`config.mk`:
```
export PLATFORM = ihp-sg13g2
export DESIGN_NAME = sint_window_accumulator
export DESIGN_NICKNAME = d
export VERILOG_FILES = /design/src/rtl/sint_window_accumulator.sv
export SDC_FILE = /design/constraint.sdc
export NUM_CORES = 1
export LEC_CHECK = 0
export BUFFER_PORTS_ARGS = -buffer_cell sg13g2_buf_2
export CELL_PAD_IN_SITES_DETAIL_PLACEMENT = 1
export CELL_PAD_IN_SITES_GLOBAL_PLACEMENT = 1
export CORE_UTILIZATION = 49
export CTS_CLUSTER_DIAMETER = 80
export DETAILED_ROUTE_END_ITERATION = 10
export MAX_ROUTING_LAYER = Metal4
export PLACE_DENSITY = 0.95
export SLEW_MARGIN = 5
export SYNTH_ARGS = -nofsm -noshare
export SYNTH_HDL_FRONTEND = slang
export SYNTH_SLANG_ARGS = --single-unit
```
`constraint.sdc`:
```
create_clock -name CLK -period 3.3 [get_ports CLK]
set_clock_uncertainty 0.05 [all_clocks]
set_input_delay 0.66 -clock CLK [delete_from_list [all_inputs] [get_ports CLK]]
set_output_delay 0.66 -clock CLK [all_outputs]
set_load 0.01 [all_outputs]
```
`src/rtl/sint_window_accumulator.sv`:
```
// sint_window_accumulator: sums COUNT signed samples per window and emits the
// window total on a valid/ready stream.
//
// Optional feature macro: SINT_ACC_SAT_EN
//   defined   -> accumulator and out_data clamp to the signed range on overflow
//   undefined -> accumulator and out_data wrap (two's complement) to ACC_WIDTH
//
// Ports:
//   CLK         in   rising-edge clock
//   ASYNCRESET  in   asynchronous active-high reset
//   in_valid    in   in_data valid
//   in_ready    out  block accepts in_data this cycle
//   in_data     in   [WIDTH-1:0] signed sample
//   out_valid   out  out_data/out_ovf hold a completed window
//   out_ready   in   sink accepts the output this cycle
//   out_data    out  [ACC_WIDTH-1:0] signed window total
//   out_ovf     out  accumulator left the signed range during the window

module sint_window_accumulator #(
    parameter int WIDTH     = 3,
    parameter int ACC_WIDTH = 8,
    parameter int COUNT     = 4
) (
    input  logic                 CLK,
    input  logic                 ASYNCRESET,
    input  logic                 in_valid,
    output logic                 in_ready,
    input  logic [WIDTH-1:0]     in_data,
    output logic                 out_valid,
    input  logic                 out_ready,
    output logic [ACC_WIDTH-1:0] out_data,
    output logic                 out_ovf
);

    localparam int CW = (COUNT > 1) ? $clog2(COUNT) : 1;

    localparam logic [CW-1:0] CNT_LAST = CW'(COUNT - 1);

    localparam logic [ACC_WIDTH-1:0] ACC_MAX =
        {1'b0, {(ACC_WIDTH-1){1'b1}}};
    localparam logic [ACC_WIDTH-1:0] ACC_MIN =
        {1'b1, {(ACC_WIDTH-1){1'b0}}};

    typedef enum logic {
        ACCUM = 1'b0,
        HOLD  = 1'b1
    } state_t;

    state_t               state;
    state_t               state_n;
    logic [ACC_WIDTH-1:0] acc;
    logic [ACC_WIDTH-1:0] acc_n;
    logic [CW-1:0]        cnt;
    logic [CW-1:0]        cnt_n;
    logic                 ovf;
    logic                 ovf_n;
    logic                 out_valid_n;
    logic [ACC_WIDTH-1:0] out_data_n;
    logic                 out_ovf_n;

    logic [ACC_WIDTH:0]   sample_ext;
    logic [ACC_WIDTH:0]   sum;
    logic                 overflow;
    logic [ACC_WIDTH-1:0] sum_fit;
    logic [ACC_WIDTH-1:0] load_val;
    logic                 in_acc;
    logic                 out_acc;
    logic                 last;

    // One guard bit above the accumulator: two in-range operands can
    // never overflow at ACC_WIDTH+1, so the top two bits disagreeing
    // is exactly the out-of-range condition.
    assign sample_ext = {{(ACC_WIDTH+1-WIDTH){in_data[WIDTH-1]}}, in_data};
    assign sum        = {acc[ACC_WIDTH-1], acc} + sample_ext;
    assign overflow   = sum[ACC_WIDTH] ^ sum[ACC_WIDTH-1];

`ifdef SINT_ACC_SAT_EN
    assign sum_fit = overflow ?
                     (sum[ACC_WIDTH] ? ACC_MIN : ACC_MAX) :
                     sum[ACC_WIDTH-1:0];
`else
    assign sum_fit = sum[ACC_WIDTH-1:0];
`endif

    // First sample of a window lands in an empty accumulator; it
    // always fits because ACC_WIDTH >= WIDTH.
    assign load_val = sample_ext[ACC_WIDTH-1:0];

    assign last    = (cnt == CNT_LAST);
    assign in_acc  = in_valid & in_ready;
    assign out_acc = out_valid & out_ready;

    always_ff @(posedge CLK or posedge ASYNCRESET) begin
        if (ASYNCRESET) begin
            state     <= ACCUM;
            acc       <= '0;
            cnt       <= '0;
            ovf       <= 1'b0;
            out_valid <= 1'b0;
            out_data  <= '0;
            out_ovf   <= 1'b0;
        end else begin
            state     <= state_n;
            acc       <= acc_n;
            cnt       <= cnt_n;
            ovf       <= ovf_n;
            out_valid <= out_valid_n;
            out_data  <= out_data_n;
            out_ovf   <= out_ovf_n;
        end
    end

    always_comb begin
        state_n     = state;
        acc_n       = acc;
        cnt_n       = cnt;
        ovf_n       = ovf;
        out_valid_n = out_valid;
        out_data_n  = out_data;
        out_ovf_n   = out_ovf;
        in_ready    = 1'b1;

        unique case (state)
            ACCUM: begin
                in_ready = 1'b1;
                if (in_acc) begin
                    if (!last) begin
                        acc_n = sum_fit;
                        cnt_n = cnt + CW'(1);
                        ovf_n = ovf | overflow;
                    end else begin
                        out_data_n  = sum_fit;
                        out_ovf_n   = ovf | overflow;
                        out_valid_n = 1'b1;
                        acc_n       = '0;
                        cnt_n       = '0;
                        ovf_n       = 1'b0;
                        state_n     = HOLD;
                    end
                end
            end

            HOLD: begin
                // Pass-through readiness: a new sample is taken only
                // in the cycle the held result leaves.
                in_ready = out_ready;
                if (out_acc && !in_acc) begin
                    out_valid_n = 1'b0;
                    state_n     = ACCUM;
                end else if (out_acc && in_acc) begin
                    if (COUNT == 1) begin
                        // Single-sample windows complete immediately.
                        out_data_n = load_val;
                        out_ovf_n  = 1'b0;
                    end else begin
                        acc_n       = load_val;
                        cnt_n       = CW'(1);
                        ovf_n       = 1'b0;
                        out_valid_n = 1'b0;
                        state_n     = ACCUM;
                    end
                end
            end

            default: begin
                state_n = ACCUM;
            end
        endcase
    end

endmodule

```
-- Word level (Yosys, flattened, before mapping)
Index checks and enable logic that the tools add are counted.
- flip-flop bits (word level): 22
- input port bits: 7
- output and inout bits: 11
- add/subtract/negate cells: 2
- equal/unequal tests: 6
- mux-type cells: 25
- bitwise gates (word level): 5
- reductions and logical operators: 6
- operators with widths (cell ; number):
    2-to-1 mux 8 bit ; 4
    one-hot mux 8 bit (2 select lines) ; 1
    2-to-1 mux 1 bit ; 11
    adder 8 x 3 -> 9 bit ; 1
    AND reduction 3 bit ; 3
    2-to-1 mux 2 bit ; 4
    one-hot mux 1 bit (2 select lines) ; 4
    inequality test 2 bit (second input constant) ; 3
    one-hot mux 2 bit (2 select lines) ; 1
    inequality test 3 x 1 -> 1 bit (second input constant) ; 1
    adder 2 x 1 -> 2 bit (second input constant) ; 1
    bitwise AND 1 bit ; 2
    equality test 2 bit (second input constant) ; 1
    logical AND 1 bit ; 2
    inequality test 2 x 1 -> 1 bit (second input constant) ; 1
    zero test 1 bit ; 1
    inverter 1 bit ; 1
    bitwise OR 1 bit ; 1
    XOR 1 bit ; 1

-- Depth between registers and ports, before layout
- depth after elaboration: 7
- mapped depth: 7
- gate-level depth less buffers: 5

-- Least setup slack after synthesis
No wires, ideal clock.
- kind: input to register
- start: input port in_data[1]
- end: register out_data[4]
- library setup time: 127 ps
- arrival time: 1302 ps
- path slack: 1821 ps
- stages on the path: 5
- buffers on the path: 0
- path through: a22oi_1 or4_2 mux2_1 xor2_1 o21ai_1
- word-level cells in the longest chain between the ends: 1
- RTL lines (what ; RTL line ; text):
    start, declared ; 28 ; input logic [WIDTH-1:0] in_data,
    adder 8 x 3 -> 9 bit ; 74 ; assign sum = {acc[ACC_WIDTH-1], acc} + sample_ext;
    end signal, assigned ; 108 ; out_data <= out_data_n;
    end, declared ; 31 ; output logic [ACC_WIDTH-1:0] out_data,
No other way between the ends.
A chain may end at the register's enable or synchronous reset.

-- Worst setup path after layout
- start: input port out_ready
- end: output port in_ready
- word-level cells in the longest chain between the ends: 1
- RTL lines (what ; RTL line ; text):
    start, declared ; 30 ; input logic out_ready,
    one-hot mux 1 bit (2 select lines) ; 123 ; unique case (state)
    end, declared ; 27 ; output logic in_ready,
No other way between the ends.

==> results.md <==
* Outcome: finished, final reports clean
* Starting utilization of the core area at 52.7%
* Via count of the first global-routing pass at 1146
* Metal2 Use GR at 17.2%
* Post-layout nets at 175
* Fmax at 625 MHz
* Antenna-violating nets left at 0
* Warning count from the yosys run at 1
* Cell variety after synth at 30
* Number of antenna violations at the first check in global routing at 0
* Avg Synthesized Cell Area at 16.0 µm²
* R2R depth at 5
* Internal reg-to-reg setup slack at 2.06 ns
* Cell type with the highest aggregate area in the netlist: sg13g2_dfrbpq_1
* Total half-perimeter wirelength after legalization and detailed placement at 3.40 mm
* Tap Count at 0
* Die Height at 103 µm
* Hold path start: out_data[4]$_DFFE_PP0P_
* Diode insertion count for antenna repair at 0
* Maximum buffer depth of the clock tree at 2
* Clock-pin slew reported for the worst setup and hold paths after clock tree synthesis at 0.06 ns
* Number of detailed-routing iterations run before antenna repair at 4
* Commonest non-fill, non-tap cell in the layout: sg13g2_nand2_1
* Fillers at 318
* TritonCTS clock tree: built
* Summed negative setup slack over all endpoints at 0 ns
* Number of buffers inserted by port buffering at 17
* Count of placed standard cells including taps at 161
* Final hold violation count at 0
* Class of the most critical setup path: primary input to primary output
* Unrepaired setup endpoints after global routing: false
* Routing usage on Metal3 at 8.90%
* Launching point of the worst reg2reg path: acc[0]$_DFFE_PP0P_
* Peak supply drop at 2.36 mV
* Overall die width at 103 µm
* Num CTS Buffers at 5
* Total Routed Length at 4.38 mm
* Wire length of the first global-routing pass at 7.21 mm
* Leak at 0.106 µW
* Site row count at 17
* Largest stage delay on the critical path at 0.09 ns
* Final worst path period need at 1.60 ns
* Type of destination of the critical path: primary output
* Worst-path fanout max at 3
* Vias post-DR at 1056
* DIE AREA at 10700 µm²
* Total track usage at 8.73%
* Routing usage on Metal4 at 0%
* Number of hold buffers added after CTS at 0
* Master cell of the clock root buffer: sg13g2_buf_2
* Number of nets produced by synthesis at 150
* Worst Hold Path EP: out_data[4]$_DFFE_PP0P_
* Area share of the largest cell type after synthesis at 47.0%
* Routed WL per cell at 26.0 µm
* Final setup violation count at 0
* Commonest cells after routing, fill and taps aside: sg13g2_nand2_1, sg13g2_dfrbpq_1, sg13g2_buf_2
* Number of levels in the clock H-tree at 2
* Placeable core area at 4350 µm²
* Transition time of the tightest slew-check pin at 0.263 ns
* Type of origin of the critical path: primary input
* Per-cell via count in the routed design at 6.29
* Most used DFF post-synth: sg13g2_dfrbpq_1
* Detailed Route Iter0 Violations at 49
* Number of max-cap violations at 0
* # IOs at 18
* Placer Congestion at 0.544
* Max-fanout violation count at 0
* Postcts setup bufs at 0
* Power density over cell area at 422 nW/µm²
* Slew Limit Fails at 0
* Cells along the critical path: buf_2 -> nand2b_1 -> buf_2
* Instance count of the mapped netlist at 143
* Worst endpoint required time at 2.59 ns
* TritonCTS sink count at 22
* Cells on Worst Hold Path at 2
* Busiest metal layer after global routing: Metal2
* Register bit count reported by yosys at 22
* Pin count of the biggest net entering global routing at 9
* Most repeated library cell on the critical path: sg13g2_buf_2
* Post-synthesis instance area at 2290 µm²
* DRC viols at 0
* Count of non-filler cells in the finished layout at 168
* Post-CTS Resized at 0
* Reg2reg end: out_data[5]$_DFFE_PP0P_
* HP Class: flip-flop to flip-flop
* GRT overflow at 0
* WP data arrival at 0.89 ns
* Layout overhead on the synthesized area at 8.47%
* Fraction of layout cells with a size suffix above 1 at 17.9%
* Final Cycle Share at 48.5%
* Register area share after synthesis at 47.0%
* Clk Latency, worst-skew pair at 0.21 ns
* Max-slew headroom at the worst pin at 89.5%
* Standard cell with the maximum stage delay on the critical path: sg13g2_buf_2
* Leading post-synthesis cells by cell area: sg13g2_dfrbpq_1, sg13g2_nand2_1, sg13g2_o21ai_1, sg13g2_xnor2_1, sg13g2_mux2_1
[worst max-delay path, delay by kind of cell]
family                 cells  cell delay, ns
buffers and inverters      2            0.16
and+or+nand+nor            1            0.08
[cells by family after synthesis]
kind of cell	count (synthesis)	synth area share [%]
AO/OA/AOI/OAI	29	12.2
XOR/XNOR	10	6.33
buffers and inverters	12	4.28
flip-flops	22	47.0
multiplexers	7	5.70
AND/OR/NAND/NOR	63	24.5
[synth_stat cells, types with 2 or more instances]
| library cell | n |
|---|---|
| sg13g2_nor3_1 | 4 |
| sg13g2_inv_1 | 7 |
| sg13g2_xnor2_1 | 7 |
| sg13g2_buf_4 | 3 |
| sg13g2_nand3b_1 | 4 |
| sg13g2_or2_2 | 2 |
| sg13g2_or3_1 | 2 |
| sg13g2_nand2_1 | 24 |
| sg13g2_dfrbpq_1 | 22 |
| sg13g2_nand3_1 | 7 |
| sg13g2_nand2b_1 | 5 |
| sg13g2_a21oi_1 | 6 |
| sg13g2_a22oi_1 | 4 |
| sg13g2_mux2_1 | 5 |
| sg13g2_xor2_1 | 3 |
| sg13g2_nor2_1 | 7 |
| sg13g2_mux2_2 | 2 |
| sg13g2_o21ai_1 | 17 |
[routing by layer]
layer	part of all wire, %	wire length [µm]
Metal5	0	0
Metal4	1.7	73
Metal3	41	1800
Metal2	57	2500
[how the worst max path moves through the flow]
stage	start	end	slack [ns]	cells after the start
2_1_floorplan	in_data[1]	out_data[4]$_DFFE_PP0P_	1.82	5
3_3_place_gp	in_data[0]	out_data[5]$_DFFE_PP0P_	1.62	6
3_5_place_dp	in_data[0]	out_data[5]$_DFFE_PP0P_	1.57	6
4_1_cts	out_ready	in_ready	1.70	3
5_1_grt	out_ready	in_ready	1.68	3
6_report	out_ready	in_ready	1.70	3
[flip-flops by register name, summed over array words and instances (netlist names)]
name and count:
acc 8, out_data 8, cnt 2, out_ovf 1, out_valid 1, ovf 1
state 1
[through the flow]
step	util (%)	instance area [µm²]	power, µW	hold WS [ns]	setup WS, ns
floorplan	-	2290	845	0.220	1.82
global placement	55.9	2430	936	0.223	1.62
detailed placement	55.9	2430	967	0.229	1.57
CTS	57.2	2490	1050	0.248	1.70
global route	57.2	2490	1120	0.273	1.68
finish	57.2	2490	1050	0.242	1.70
[area by class of cell]
| type | instances | area [µm²] | share of cell area, % |
|---|---|---|---|
| Sequential cell | 22 | 1080 | 43.4 |
| Multi-Input combinational cell | 109 | 1120 | 44.9 |
| Clock buffer | 5 | 45.4 | 1.82 |
| Inverter | 7 | 38.1 | 1.53 |
| Clock inverter | 2 | 10.9 | 0.438 |
| Timing Repair Buffer | 23 | 198 | 7.96 |
[power by group]
part	total, µW	switching, µW	internal, µW
registers	594	69.8	525
logic	363	200	163
clock network	92.0	59.7	32.2
total	1050	329	720
No activity file was read; power rests on OpenSTA's default activity.
